Note: the PDK is modified. The flow below ran on IHP SG13G2 with a modified .lib file, in which the cells' delays, pin capacitances and power were randomly rescaled. The results are therefore not those of the original IHP SG13G2. The other PDK files (.lef, .gds, wire RC) are unchanged.

--- src/rtl/legv8_fetch_unit.sv ---
// legv8_fetch_unit: LEGv8 fetch front end, single outstanding imem read feeding a decode queue
module legv8_fetch_unit #(
  parameter int                ADDR_W   = 64,
  parameter logic [ADDR_W-1:0] RESET_PC = '0,
  parameter int                DEPTH    = 4
) (
  input  logic              i_clk,
  input  logic              i_restart_cpu,
  output logic              o_imem_req,
  output logic [ADDR_W-1:0] o_imem_addr,
  input  logic              i_imem_ack,
  input  logic [31:0]       i_imem_rdata,
  input  logic              i_redirect_valid,
  input  logic [ADDR_W-1:0] i_redirect_pc,
  output logic              o_if_valid,
  output logic [31:0]       o_if_instr,
  output logic [ADDR_W-1:0] o_if_pc,
  input  logic              i_if_ready
);
  localparam int PW = $clog2(DEPTH);
  localparam int CW = $clog2(DEPTH + 1);
  typedef enum logic [1:0] {IDLE, BUSY, DISCARD} state_t;
  state_t            r_state;
  logic [ADDR_W-1:0] r_fetch_pc;
  logic [ADDR_W-1:0] r_req_pc;
  logic [CW-1:0]     r_cnt;
  logic [PW-1:0]     r_wp;
  logic [PW-1:0]     r_rp;
  logic [ADDR_W-1:0] r_pc_mem [DEPTH];
  logic [31:0]       r_instr_mem [DEPTH];
  logic [CW:0]       w_occ;
  logic [ADDR_W-1:0] w_redir_pc;
  logic              w_issue;
  logic              w_enq;
  logic              w_deq;
  // The outstanding request reserves a slot, so a full queue can never be overrun.
  assign w_occ      = {1'b0, r_cnt} + {{CW{1'b0}}, r_state == BUSY};
  assign w_issue    = !i_restart_cpu && !i_redirect_valid &&
                      (r_state == IDLE || (r_state == BUSY && i_imem_ack)) &&
                      (w_occ < (CW+1)'(DEPTH));
  assign w_enq      = r_state == BUSY && i_imem_ack && !i_redirect_valid;
  assign w_deq      = o_if_valid && i_if_ready && !i_redirect_valid;
  assign w_redir_pc = i_redirect_pc & ~ADDR_W'(3);
  assign o_imem_req  = w_issue;
  assign o_imem_addr = r_fetch_pc;
  assign o_if_valid  = r_cnt != '0;
  assign o_if_instr  = r_instr_mem[r_rp];
  assign o_if_pc     = r_pc_mem[r_rp];
  // Queue storage: returned words tagged with the address they were fetched from.
  always_ff @(posedge i_clk or posedge i_restart_cpu) begin
    if (i_restart_cpu) begin
      for (int i = 0; i < DEPTH; i++) begin
        r_pc_mem[i]    <= '0;
        r_instr_mem[i] <= '0;
      end
    end else if (w_enq) begin
      r_pc_mem[r_wp]    <= r_req_pc;
      r_instr_mem[r_wp] <= i_imem_rdata;
    end
  end
  // Fetch FSM, PC and queue pointers; a redirect flushes everything and may leave a read to drop.
  always_ff @(posedge i_clk or posedge i_restart_cpu) begin
    if (i_restart_cpu) begin
      r_state    <= IDLE;
      r_fetch_pc <= RESET_PC;
      r_req_pc   <= RESET_PC;
      r_cnt      <= '0;
      r_wp       <= '0;
      r_rp       <= '0;
    end else if (i_redirect_valid) begin
      r_state    <= (r_state != IDLE && !i_imem_ack) ? DISCARD : IDLE;
      r_fetch_pc <= w_redir_pc;
      r_cnt      <= '0;
      r_wp       <= '0;
      r_rp       <= '0;
    end else begin
      r_state <= w_issue ? BUSY : (r_state != IDLE && i_imem_ack) ? IDLE : r_state;
      if (w_issue) begin
        r_fetch_pc <= r_fetch_pc + ADDR_W'(4);
        r_req_pc   <= r_fetch_pc;
      end
      if (w_enq) r_wp <= r_wp + PW'(1);
      if (w_deq) r_rp <= r_rp + PW'(1);
      r_cnt <= r_cnt + CW'(w_enq) - CW'(w_deq);
    end
  end
endmodule

--- config.mk ---
export PLATFORM = ihp-sg13g2
export DESIGN_NAME = legv8_fetch_unit
export DESIGN_NICKNAME = d
export VERILOG_FILES = /design/src/rtl/legv8_fetch_unit.sv
export SDC_FILE = /design/constraint.sdc
export NUM_CORES = 1
export LEC_CHECK = 0
export BUFFER_PORTS_ARGS = -buffer_cell sg13g2_buf_2
export CAP_MARGIN = 20
export CELL_PAD_IN_SITES_DETAIL_PLACEMENT = 0
export CELL_PAD_IN_SITES_GLOBAL_PLACEMENT = 1
export CORE_AREA = 30 30 393 396
export CTS_CLUSTER_DIAMETER = 60
export DETAILED_ROUTE_END_ITERATION = 7
export DIE_AREA = 0 0 423 426
export HOLD_SLACK_MARGIN = 0.1
export LIB_FILES = /design/modified/sg13g2_stdcell_typ_1p20V_25C.lib
export PLACE_DENSITY_LB_ADDON = 0.1
export SETUP_SLACK_MARGIN = 0.4
export SLEW_MARGIN = 20
export SYNTH_ARGS = -nofsm -noshare
export SYNTH_HDL_FRONTEND = slang
export SYNTH_SLANG_ARGS = --single-unit
--- constraint.sdc ---
create_clock -name i_clk -period 15.6 [get_ports i_clk]
set_clock_uncertainty 0.2 [all_clocks]
set_input_delay 3.9 -clock i_clk [delete_from_list [all_inputs] [get_ports i_clk]]
set_output_delay 3.9 -clock i_clk [all_outputs]
set_load 0.01 [all_outputs]
--- ihp-sg13g2_excerpts/config.mk ---
# From ihp-sg13g2/config.mk (excerpt)
# A value set with ?= is a default, which the design's own settings replace.
export DONT_USE_CELLS += \
sg13g2_lgcp_1 \
sg13g2_sighold \
sg13g2_slgcp_1 \
sg13g2_dfrbp_2
export CORE_MARGIN ?= 17.5
export PLACE_DENSITY ?= 0.65
export MIN_ROUTING_LAYER    ?= Metal2
export MAX_ROUTING_LAYER    ?= Metal5
--- ihp-sg13g2_excerpts/tech.lef ---
# From ihp-sg13g2/lef/sg13g2_tech.lef (excerpt)
LAYER Metal2
  TYPE ROUTING ;
  DIRECTION VERTICAL ;
  PITCH 0.48 ;
  WIDTH 0.20 ;
END Metal2
LAYER Metal3
  TYPE ROUTING ;
  DIRECTION HORIZONTAL ;
  PITCH 0.42 ;
  WIDTH 0.20 ;
END Metal3
LAYER Metal4
  TYPE ROUTING ;
  DIRECTION VERTICAL ;
  PITCH 0.48 ;
  WIDTH 0.20 ;
END Metal4
LAYER Metal5
  TYPE ROUTING ;
  DIRECTION HORIZONTAL ;
  PITCH 0.42 ;
  WIDTH 0.20 ;
END Metal5
# From ihp-sg13g2/lef/sg13g2_stdcell.lef (excerpt)
SITE CoreSite
  CLASS CORE ;
  SIZE 0.48 BY 3.78 ;
END CoreSite
--- ihp-sg13g2_excerpts/setRC.tcl ---
# From ihp-sg13g2/setRC.tcl (excerpt)
# kohm/um and pF/um, for estimates until the routed wires are extracted.
set_layer_rc -layer Metal2 -resistance 2.53519E-03 -capacitance 1.69121E-04
set_layer_rc -layer Metal3 -resistance 1.54329E-03 -capacitance 1.82832E-04
set_layer_rc -layer Metal4 -resistance 6.31424E-04 -capacitance 1.66454E-04
set_layer_rc -layer Metal5 -resistance 6.84051E-04 -capacitance 8.57431E-05
set_wire_rc -signal -resistance 2.07259E-03 -capacitance 1.73072E-04
set_wire_rc -clock -resistance 2.48603E-03 -capacitance 1.44812E-04
--- ihp-sg13g2_excerpts/modified/cells.lib ---
/* modified .lib: these are not the original PDK's values */
/* An excerpt, not the whole library; the values are the modified ones that the flow read. Cells:
   for some kinds of gate, the type with the most instances after synthesis. It also covers part of
   the worst setup path after layout. Delay tables are given for some arcs of that path, cut to the
   rows and columns near its slews and loads. Further tables are examples, with their first few
   index points only. Other cells, attributes and tables are omitted. */
/* /design/modified/sg13g2_stdcell_typ_1p20V_25C.lib (modified) */
library (sg13g2_stdcell_typ_1p20V_25C) {
  delay_model : table_lookup;
  capacitive_load_unit (1,pf);
  leakage_power_unit : "1pW";
  time_unit : "1ns";
  voltage_unit : "1V";
  nom_voltage : 1.2;
  power_lut_template (POWER_7x7ds1) {
    variable_1 : input_transition_time;
    variable_2 : total_output_net_capacitance;
  }
  lu_table_template (TIMING_DELAY_7x7ds1) {
    variable_1 : input_net_transition;
    variable_2 : total_output_net_capacitance;
  }
  power_lut_template (passive_POWER_7x1ds1) {
    variable_1 : input_transition_time;
  }
  cell (sg13g2_a22oi_1) {
    area : 10.8486;
    cell_leakage_power : 380.49;
    pin (Y) {
      direction : "output";
      function : "!((A1*A2)+(B1*B2))";
      timing () {
        related_pin : "A1";
        timing_sense : negative_unate;
        timing_type : combinational;
        cell_rise (TIMING_DELAY_7x7ds1) {
          index_1 ("0.0186, 0.0966, 0.174");
          index_2 ("0.001, 0.0234");
          values ( \
            "0.0594828, 0.204105", \
            "0.0902308, 0.240742", \
            "0.108516, 0.271237" \
          );
        }
      }
    }
    pin (A1) {
      direction : "input";
      capacitance : 0.00325879;
    }
    pin (A2) {
      direction : "input";
      capacitance : 0.00325047;
    }
    pin (B1) {
      direction : "input";
      capacitance : 0.00318976;
    }
    pin (B2) {
      direction : "input";
      capacitance : 0.00316616;
    }
  }
  cell (sg13g2_and2_1) {
    area : 9.072;
    cell_leakage_power : 203.663;
    pin (X) {
      direction : "output";
      function : "(A*B)";
      timing () {
        related_pin : "A";
        timing_sense : positive_unate;
        timing_type : combinational;
        cell_rise (TIMING_DELAY_7x7ds1) {
          index_1 ("0.0186, 0.0966, 0.174");
          index_2 ("0.001, 0.0234");
          values ( \
            "0.0596677, 0.121574", \
            "0.0886385, 0.151421", \
            "0.10765, 0.171176" \
          );
        }
      }
    }
    pin (A) {
      direction : "input";
      capacitance : 0.00279682;
    }
    pin (B) {
      direction : "input";
      capacitance : 0.00278973;
    }
  }
  cell (sg13g2_buf_1) {
    area : 7.2576;
    cell_leakage_power : 269.173;
    pin (X) {
      direction : "output";
      function : "A";
      internal_power () {
        related_pin : "A";
        rise_power (POWER_7x7ds1) {
          index_1 ("0.0186, 0.0966, 0.174");
          index_2 ("0.001, 0.0234, 0.039");
          values ( \
            "0.00662873, 0.00710433, 0.00709211", \
            "0.00631394, 0.00670377, 0.00679286", \
            "0.00635801, 0.00664398, 0.00665398" \
          );
        }
      }
    }
    pin (A) {
      direction : "input";
      capacitance : 0.00178808;
    }
  }
  cell (sg13g2_buf_2) {
    area : 9.072;
    pin (X) {
      direction : "output";
      function : "A";
      timing () {
        related_pin : "A";
        timing_sense : positive_unate;
        timing_type : combinational;
        cell_rise (TIMING_DELAY_7x7ds1) {
          index_1 ("0.0186, 0.0966, 0.174, 0.3294");
          index_2 ("0.001, 0.0468");
          values ( \
            "0.0431726, 0.0971755", \
            "0.0720015, 0.126837", \
            "0.0906544, 0.14663", \
            "0.11765, 0.176882" \
          );
        }
      }
    }
    pin (A) {
      direction : "input";
      capacitance : 0.00206922;
    }
  }
  cell (sg13g2_dfrbpq_1) {
    area : 48.9888;
    cell_leakage_power : 1393.71;
    pin (Q) {
      direction : "output";
      function : "IQ";
      timing () {
        related_pin : "CLK";
        timing_sense : non_unate;
        timing_type : rising_edge;
        cell_rise (TIMING_DELAY_7x7ds1) {
          index_1 ("0.0186, 0.0966, 0.174");
          index_2 ("0.001, 0.0234");
          values ( \
            "0.153186, 0.217125", \
            "0.190005, 0.254508", \
            "0.215161, 0.279545" \
          );
        }
      }
    }
    pin (CLK) {
      direction : "input";
      capacitance : 0.0026035;
      internal_power () {
        rise_power (passive_POWER_7x1ds1) {
          index_1 ("0.0186, 0.0966, 0.174");
          values ( \
            "0.0142504, 0.013752, 0.0137861" \
          );
        }
      }
    }
    pin (D) {
      direction : "input";
      capacitance : 0.00133444;
    }
    pin (RESET_B) {
      direction : "input";
      capacitance : 0.00478146;
    }
    ff (IQ,IQN) {
      clear : "RESET_B'";
      clocked_on : "CLK";
      next_state : "D";
    }
  }
  cell (sg13g2_inv_1) {
    area : 5.4432;
    cell_leakage_power : 122.226;
    pin (Y) {
      direction : "output";
      function : "!(A)";
      timing () {
        related_pin : "A";
        timing_sense : negative_unate;
        timing_type : combinational;
        cell_rise (TIMING_DELAY_7x7ds1) {
          index_1 ("0.0966, 0.174, 0.3294");
          index_2 ("0.039, 0.0648");
          values ( \
            "0.194746, 0.275665", \
            "0.238698, 0.323127", \
            "0.312348, 0.41053" \
          );
        }
      }
    }
    pin (A) {
      direction : "input";
      capacitance : 0.00278143;
    }
  }
  cell (sg13g2_mux2_1) {
    area : 18.144;
    cell_leakage_power : 576.433;
    pin (X) {
      direction : "output";
      function : "(!S*A0)+(S*A1)";
      timing () {
        related_pin : "A0";
        timing_sense : positive_unate;
        timing_type : combinational;
        cell_rise (TIMING_DELAY_7x7ds1) {
          index_1 ("0.0186, 0.0966, 0.174");
          index_2 ("0.001, 0.0234");
          values ( \
            "0.0660981, 0.125182", \
            "0.0958103, 0.155173", \
            "0.116029, 0.176139" \
          );
        }
      }
      internal_power () {
        related_pin : "S";
        rise_power (POWER_7x7ds1) {
          index_1 ("0.0186, 0.0966, 0.174");
          index_2 ("0.001, 0.0234, 0.039");
          values ( \
            "0.00953061, 0.00993024, 0.00995911", \
            "0.0094347, 0.00981407, 0.00987539", \
            "0.00940194, 0.00970697, 0.00977165" \
          );
        }
      }
    }
    pin (A0) {
      direction : "input";
      capacitance : 0.00208541;
    }
    pin (A1) {
      direction : "input";
      capacitance : 0.00216346;
    }
    pin (S) {
      direction : "input";
      capacitance : 0.00378773;
    }
  }
  cell (sg13g2_nand2_1) {
    area : 7.2576;
    cell_leakage_power : 220.176;
    pin (Y) {
      direction : "output";
      function : "!(A*B)";
      timing () {
        related_pin : "A";
        timing_sense : negative_unate;
        timing_type : combinational;
        cell_fall (TIMING_DELAY_7x7ds1) {
          index_1 ("0.3294, 0.6408");
          index_2 ("0.001, 0.0234, 0.039");
          values ( \
            "0.0741673, 0.228868, 0.300902", \
            "0.0963318, 0.302355, 0.394266" \
          );
        }
      }
    }
    pin (A) {
      direction : "input";
      capacitance : 0.00227988;
    }
    pin (B) {
      direction : "input";
      capacitance : 0.00235271;
    }
  }
  cell (sg13g2_nor2_1) {
    area : 7.2576;
    cell_leakage_power : 167.505;
    pin (Y) {
      direction : "output";
      function : "!(A+B)";
      timing () {
        related_pin : "A";
        timing_sense : negative_unate;
        timing_type : combinational;
        cell_rise (TIMING_DELAY_7x7ds1) {
          index_1 ("0.0186, 0.0966");
          index_2 ("0.001, 0.0234, 0.039");
          values ( \
            "0.0448843, 0.185021, 0.281085", \
            "0.0702033, 0.218323, 0.314709" \
          );
        }
      }
    }
    pin (A) {
      direction : "input";
      capacitance : 0.0022197;
    }
    pin (B) {
      direction : "input";
      capacitance : 0.00213091;
    }
  }
  cell (sg13g2_o21ai_1) {
    area : 9.072;
    cell_leakage_power : 176.03;
    pin (Y) {
      direction : "output";
      function : "!((A1+A2)*B1)";
      timing () {
        related_pin : "A1";
        timing_sense : negative_unate;
        timing_type : combinational;
        cell_rise (TIMING_DELAY_7x7ds1) {
          index_1 ("0.0186, 0.0966");
          index_2 ("0.039, 0.0648, 0.108");
          values ( \
            "0.400491, 0.614702, 0.973766", \
            "0.440043, 0.654557, 1.01335" \
          );
        }
      }
    }
    pin (A1) {
      direction : "input";
      capacitance : 0.00259609;
    }
    pin (A2) {
      direction : "input";
      capacitance : 0.00257226;
    }
    pin (B1) {
      direction : "input";
      capacitance : 0.00247142;
    }
  }
  cell (sg13g2_or3_1) {
    area : 12.7008;
    cell_leakage_power : 179.227;
    pin (X) {
      direction : "output";
      function : "(A+B+C)";
      timing () {
        related_pin : "A";
        timing_sense : positive_unate;
        timing_type : combinational;
        cell_rise (TIMING_DELAY_7x7ds1) {
          index_1 ("0.0186, 0.0966, 0.174");
          index_2 ("0.001, 0.0234");
          values ( \
            "0.0509996, 0.104436", \
            "0.0832992, 0.137047", \
            "0.105259, 0.159869" \
          );
        }
      }
    }
    pin (A) {
      direction : "input";
      capacitance : 0.00262017;
    }
    pin (B) {
      direction : "input";
      capacitance : 0.00255291;
    }
    pin (C) {
      direction : "input";
      capacitance : 0.00242711;
    }
  }
  cell (sg13g2_tielo) {
    area : 7.2576;
    cell_leakage_power : 95.4492;
    pin (L_LO) {
      direction : "output";
      function : "0";
    }
  }
  cell (sg13g2_xnor2_1) {
    area : 14.5152;
    cell_leakage_power : 317.47;
    pin (Y) {
      direction : "output";
      function : "!(A^B)";
      timing () {
        related_pin : "A";
        timing_sense : non_unate;
        timing_type : combinational;
        cell_rise (TIMING_DELAY_7x7ds1) {
          index_1 ("0.0186, 0.0966, 0.174");
          index_2 ("0.001, 0.0234");
          values ( \
            "0.0592917, 0.203192", \
            "0.0893122, 0.238255", \
            "0.107961, 0.26854" \
          );
        }
      }
    }
    pin (A) {
      direction : "input";
      capacitance : 0.00494718;
    }
    pin (B) {
      direction : "input";
      capacitance : 0.00447771;
    }
  }
}
# results with the modified .lib
# Yosys cells after proc, flatten, opt, wreduce, memory -nomap -nowiden
# Index checks and enable logic that the tools add are counted.
# W data, S select, Z words.
op_classes:
  n_reduce_logical: 22
  muxes: 23
  n_eq_ne: 1
  bitwise: 3
  n_addsub: 6
  order_cmp: 4
ops:
  columns: ["cell", "n"]
  rows:
  - ["$mux W64", 5]
  - ["$bwmux W256", 1]
  - ["$bmux W64 S2", 1]
  - ["$bwmux W128", 1]
  - ["$demux W64 S2", 1]
  - ["$mux W32", 3]
  - ["$add A64 B3 Y64 const B", 1]
  - ["$bmux W32 S2", 1]
  - ["$demux W32 S2", 1]
  - ["$mux W2", 8]
  - ["$logic_and A1 B1 Y1", 10]
  - ["$reduce_bool A2 Y1", 4]
  - ["$ge A3 B3 Y1 const B", 2]
  - ["$not A2 Y3", 2]
  - ["$reduce_bool A3 Y1", 2]
  - ["$add A2 B1 Y2 const B", 2]
  - ["$add A3 B1 Y4", 1]
  - ["$lt A4 B3 Y1 const B", 1]
  - ["$add A3 B1 Y3", 1]
  - ["$logic_not A1 Y1", 3]
  - ["$lt A3 B1 Y1 const B", 1]
  - ["$mux W3", 1]
  - ["$sub A3 B1 Y3", 1]
  - ["$eq A2 B1 Y1 const B", 1]
  - ["4 further kinds", 4]
word_totals:
  output_inout_bits: 162
  ff_bits: 521

# Depth between registers and ports, before layout
logic_depth:
  word_depth: 7
  ltp_mapped: 11
  depth_no_buf: 7

# Worst setup path before layout
# No wires, ideal clock.
synth_timing:
  path_kind: "input to output"
  from: "in i_redirect_valid"
  to: "out o_imem_req"
  setup_slack_ns: 6.923
  arrival_ns: 4.577
  cell_stages: 8
  path_cell_list: "buf_2 > nor4_2 > nand2_1 > buf_2 > inv_1 > buf_4 > buf_4 > buf_4"
synth_between:
  elab_chain_len: 4
synth_lines:
  columns: ["element", "line", "source"]
  rows:
  - ["start: declaration", "13", "input logic i_redirect_valid,"]
  - ["$logic_not A1 Y1", "38", "assign w_issue = !i_restart_cpu && !i_redirect_valid &&"]
  - ["$logic_and A1 B1 Y1 (2 in a row)", "38", null]
  - ["$logic_and A1 B1 Y1", "39", "(r_state == IDLE || (r_state == BUSY && i_imem_ack)) &&"]
  - ["end: declaration", "9", "output logic o_imem_req,"]
# Every way passes these cells.

# Worst setup path after layout
layout_timing:
  from: "in i_imem_ack"
  to: "out o_imem_req"
layout_between:
  elab_chain_len: 4
layout_lines:
  columns: ["element", "line", "source"]
  rows:
  - ["start: declaration", "11", "input logic i_imem_ack,"]
  - ["$logic_and A1 B1 Y1", "39", null]
  - ["$logic_or A1 B1 Y1", "39", null]
  - ["$logic_and A1 B1 Y1", "38", null]
  - ["$logic_and A1 B1 Y1", "39", null]
# Every way passes these cells.

# Cells and area after synthesis, for the excerpt's cell types
synth_cell_usage:
  columns: ["cell", "n", "total_area_um2"]
  rows:
  - ["dfrbpq_1", 509, 24935.3]
  - ["mux2_1", 438, 7947.1]
  - ["buf_1", 186, 1349.9]
  - ["nand2_1", 81, 587.9]
  - ["o21ai_1", 58, 526.2]
  - ["buf_2", 47, 426.4]
  - ["nor2_1", 29, 210.5]
  - ["xnor2_1", 25, 362.9]
  - ["and2_1", 18, 163.3]
  - ["inv_1", 17, 92.5]
  - ["a22oi_1", 13, 141.0]
  - ["or3_1", 2, 25.4]
  - ["tielo", 1, 7.3]
  - ["other types (26)", 307, 6363.1]
  - ["total", 1731, 43138.7]

# Worst setup path after layout, arc by arc
# With extracted wires. A load is pins plus wire; the timer also models wire resistance, so a delay can differ from the table's value at that load.
layout_path_start:
  path_kind: "input to output"
  port_arrival_ns: 3.9000
layout_path_arcs:
  columns: ["cell", "pins", "edge_in_out", "wire_delay_in_ns", "in_slew_ns", "fanout", "load_cap_pF", "arc_delay_ns", "out_arrival_ns"]
  rows:
  - ["buf_2", "A to X", "rise to rise", 0.0006, 0.0012, 5, 0.0195, 0.0583, 3.9590]
  - ["inv_1", "A to Y", "rise to fall", 0.0002, 0.0378, 3, 0.0104, 0.0559, 4.0150]
  - ["o21ai_1", "A1 to Y", "fall to rise", 0.0000, 0.0460, 8, 0.0441, 0.4563, 4.4714]
  - ["nand2_1", "A to Y", "rise to fall", 0.0004, 0.5472, 2, 0.0057, 0.1296, 4.6013]
  - ["inv_1", "A to Y", "fall to rise", 0.0000, 0.1072, 7, 0.0622, 0.2718, 4.8731]
  - ["buf_1", "A to X", "rise to rise", 0.0014, 0.2903, 7, 0.0581, 0.2225, 5.0970]
  - ["buf_2", "A to X", "rise to rise", 0.0037, 0.1855, 1, 0.0150, 0.1098, 5.2105]
layout_capture:
  arrival_ns: 5.2107
  required_ns: 11.5000
  setup_slack_ns: 6.2893

# results with the modified .lib
==> impl_metrics.yaml <==
placed_design:
  gp_congestion: 0.5279
  dp_slack_ns: 6.244
  portBuffers: 256
  dp_hpwl_um: 73720
timing:
  fmax_mhz: 107.4
  slew_violations: 0
  fin_crit_ns: 9.311
  rsz0062_at_grt: "false"
  worst_slack_ns: 6.289
  fin_crit_sh: 0.5968
  setup_viol: 0
  hold_viol_final: 0
  worst_slew_pin_slew_ns: 0.9751
  hold_slack_ns: 0.09376
  final.setup.tns_ns: 0
  relSlewSlack: 0.6111
  drv_fanout: 1
setup_path:
  start_kind: "primary input"
  critical_path_required_ns: 11.50
  crit_path_end_kind: "output port"
  cp_max_fo: 8
  cpMaxStageDelayCell: "o21ai_1"
  cpPeakStageDelay_ns: 0.46
  arrival_ns: 5.21
  cp_cell_sequence: "buf_2 -> inv_1 -> o21ai_1 -> nand2_1 -> inv_1 -> buf_1 -> buf_2"
  crit_type: "in -> out"
drt:
  post_drt_wl_per_cell_um: 42.25
  drc_errors: 0
  drt_iter0_drc: 530
  num_vias: 15440
  ant_nets: 0
  drt_first_pass_iters: 4
  vias_per_cell: 6.326
  drt-total-wl_um: 103100
global_routing:
  grt_pass1_vias: 17860
  grt_max_degree: 17
  antenna_found_initial: 0
  gr-total-overflow: 0
  grt_first_pass_wirelength_um: 150300
  grtUsageTotal: 0.07380
yosys:
  synth_cell_types: 39
  avgSynthCellArea_um2: 24.92
  synth_flop_cell: "dfrbpq_1"
  ys_ff_latch: 509
  synthesis.area_mm2: 0.04314
  postSynthCellCount: 1731
  seq_area_frac_synth: 0.5780
  yosys_warnings: 1
pwr:
  pwr-share-clk: 0.342
  internal_power_mw: 4.519
  power.density_mw_per_mm2: 94.66
  pwr-share-seq: 0.508
  switchingPower_mw: 0.7813
  p_leak_nw: 9270
  ir_worst_vdd_mv: 1.365
  power_frac_comb: 0.150
  netSwitchingFraction: 0.1471
clocking:
  post_cts_resized: 0
  clock_latency_ns: 0.24
  clock_path_buffers: 3
  cts.sink_count: 509
  clockRootBuffer: "buf_16"
  htree_num_levels: 4
  cts_tree: "built"
  numCtsBuffers: 102
  clkTransAtPathRegs_ns: 0.02
outcome:
  violations: "fanout limit"
  outcome: "finished, violations left"
floorplanning:
  die_w_um: 423
  core.rowCount: 96
  die_h_um: 426
  tap_cells: 0
  die_area_mm2: 0.1802
  pin_count: 263
  core-area_mm2: 0.1315
  initial_core_util: 0.3280
hold_path:
  hp-class: "reg -> reg"
cells_and_area:
  layout.nets: 2480
  syn_to_final_growth_pct: 30.01
  n_antenna_cell: 0
  drive_gt1_frac: 0.1729
run:
  maxCapViolations: 0
power by group through the flow:
stage                     clock (mW)  combinational (mW)  sequential [mW]
after floorplan                    0               0.440             2.74
after global placement             0               0.636             2.71
after detailed placement           0               0.635             2.72
after CTS                       1.82               0.817             2.70
after global routing            1.88               0.860             2.72
final                           1.82               0.795             2.70
registers in the layout (all words and copies together) (netlist names):
name	flops
r_rp	2
o_imem_addr	62
r_pc_mem	248
r_req_pc	62
r_cnt	3
r_state	2
r_wp	2
r_instr_mem	128
worst paths after layout:
| kind | depth (start not counted) | start | slack [ns] | to |
|---|---|---|---|---|
| max | 7 | i_imem_ack | 6.29 | o_imem_req |
| min | 1 | r_instr_mem[26] | 0.09 | r_instr_mem[26] |
| max reg2reg | 10 | r_state[0] | 13.00 | r_pc_mem[13] |
| min reg2reg | 1 | r_instr_mem[26] | 0.09 | r_instr_mem[26] |
| max in group asynchronous | 9 | i_restart_cpu | 10.29 | r_instr_mem[70] |
| min in group asynchronous | 3 | i_restart_cpu | 3.85 | r_pc_mem[236] |
logic make-up (layout without fill, tap and decap cells):
family / count (synthesis) / in the layout / synth area share
AO/OA/AOI/OAI: 92 / 92 / 0.02064
XOR/XNOR: 39 / 39 / 0.01312
buffers and inverters: 289 / 996 / 0.06124
flip-flops: 509 / 509 / 0.5780
multiplexers: 533 / 533 / 0.2677
other: 1 / 4 / 0.0001682
AND/OR/NAND/NOR: 268 / 268 / 0.05909
worst max-delay path, delay by kind of cell:
kind                   cells  cell delay (ns)
AO/OA/AOI/OAI              1             0.46
AND/OR/NAND/NOR            1             0.13
buffers and inverters      5             0.72
placed cells by master, fill, tap and decap left out, drive strengths merged:
cell and n:
nand3 23, buf 596, mux4 94, xnor2 25, nor2 30, a221oi 2
or3 2, dfrbpq 509, a22oi 13, mux2 439, dlygate4sd3 349, nand2b 22
a21o 6, or4 1, and3 4, inv 51, nor2b 8, xor2 14
and2 18, o21ai 58, and4 13, a21oi 13, or2 2, nor3 19
nand3b 8, tielo 4, nand2 81, nor4 13, nand4 24
repair_timing:
action | 4_1_cts | 5_1_grt
setup endpoints to repair | 0 | 0
setup buffers | 0 | 0
hold buffers | 349 | 0
endpoints found under the hold margin | 349 | 0
per-stage QoR:
stage / power, mW / util / cells / area, um2
5_1_grt: 5.459 / 0.4265 / 2441 / 56090
3_5_place_dp: 3.353 / 0.3380 / 1926 / 44440
3_3_place_gp: 3.350 / 0.3380 / 1926 / 44440
6_report: 5.309 / 0.4265 / 2441 / 56090
2_1_floorplan: 3.177 / - / 1734 / 43160
4_1_cts: 5.336 / 0.4265 / 2441 / 56090
layer usage:
metal	track usage	routed length (um)	vias to the layer above
Metal5	0	0	-
Metal3	0.1285	49600	65
Metal1	-	-	7977
Metal4	0	536	0
Metal2	0.1699	53000	7400
final cells by class:
cell class	count	area (um2)
tie cells	4	29.03
inverters	17	92.53
clock buffers	132	5704
multi-input cells	932	15550
repair buffers	813	9531
clock inverters	34	239.5
flip-flops and latches	509	24940
fillers	7522	75420
cell usage after synthesis, types with 7 or more instances:
library cell | n | area share
xnor2_1 | 25 | 0.0084
xor2_1 | 14 | 0.0047
a22oi_1 | 13 | 0.0033
o21ai_1 | 58 | 0.012
nand2_1 | 81 | 0.014
dfrbpq_1 | 509 | 0.58
buf_2 | 47 | 0.0099
mux4_1 | 94 | 0.083
buf_8 | 16 | 0.0087
nor4_2 | 8 | 0.0040
nor3_1 | 15 | 0.0032
buf_1 | 186 | 0.031
inv_1 | 17 | 0.0021
nand3b_1 | 8 | 0.0024
nand2b_1 | 22 | 0.0046
and4_1 | 13 | 0.0044
nand3_1 | 23 | 0.0048
nand4_1 | 24 | 0.0061
nor2b_1 | 7 | 0.0015
a21oi_1 | 13 | 0.0027
mux2_1 | 438 | 0.18
nor2_1 | 29 | 0.0049
and2_1 | 18 | 0.0038
buf_4 | 20 | 0.0067
Power figures use the tool's default switching activity.
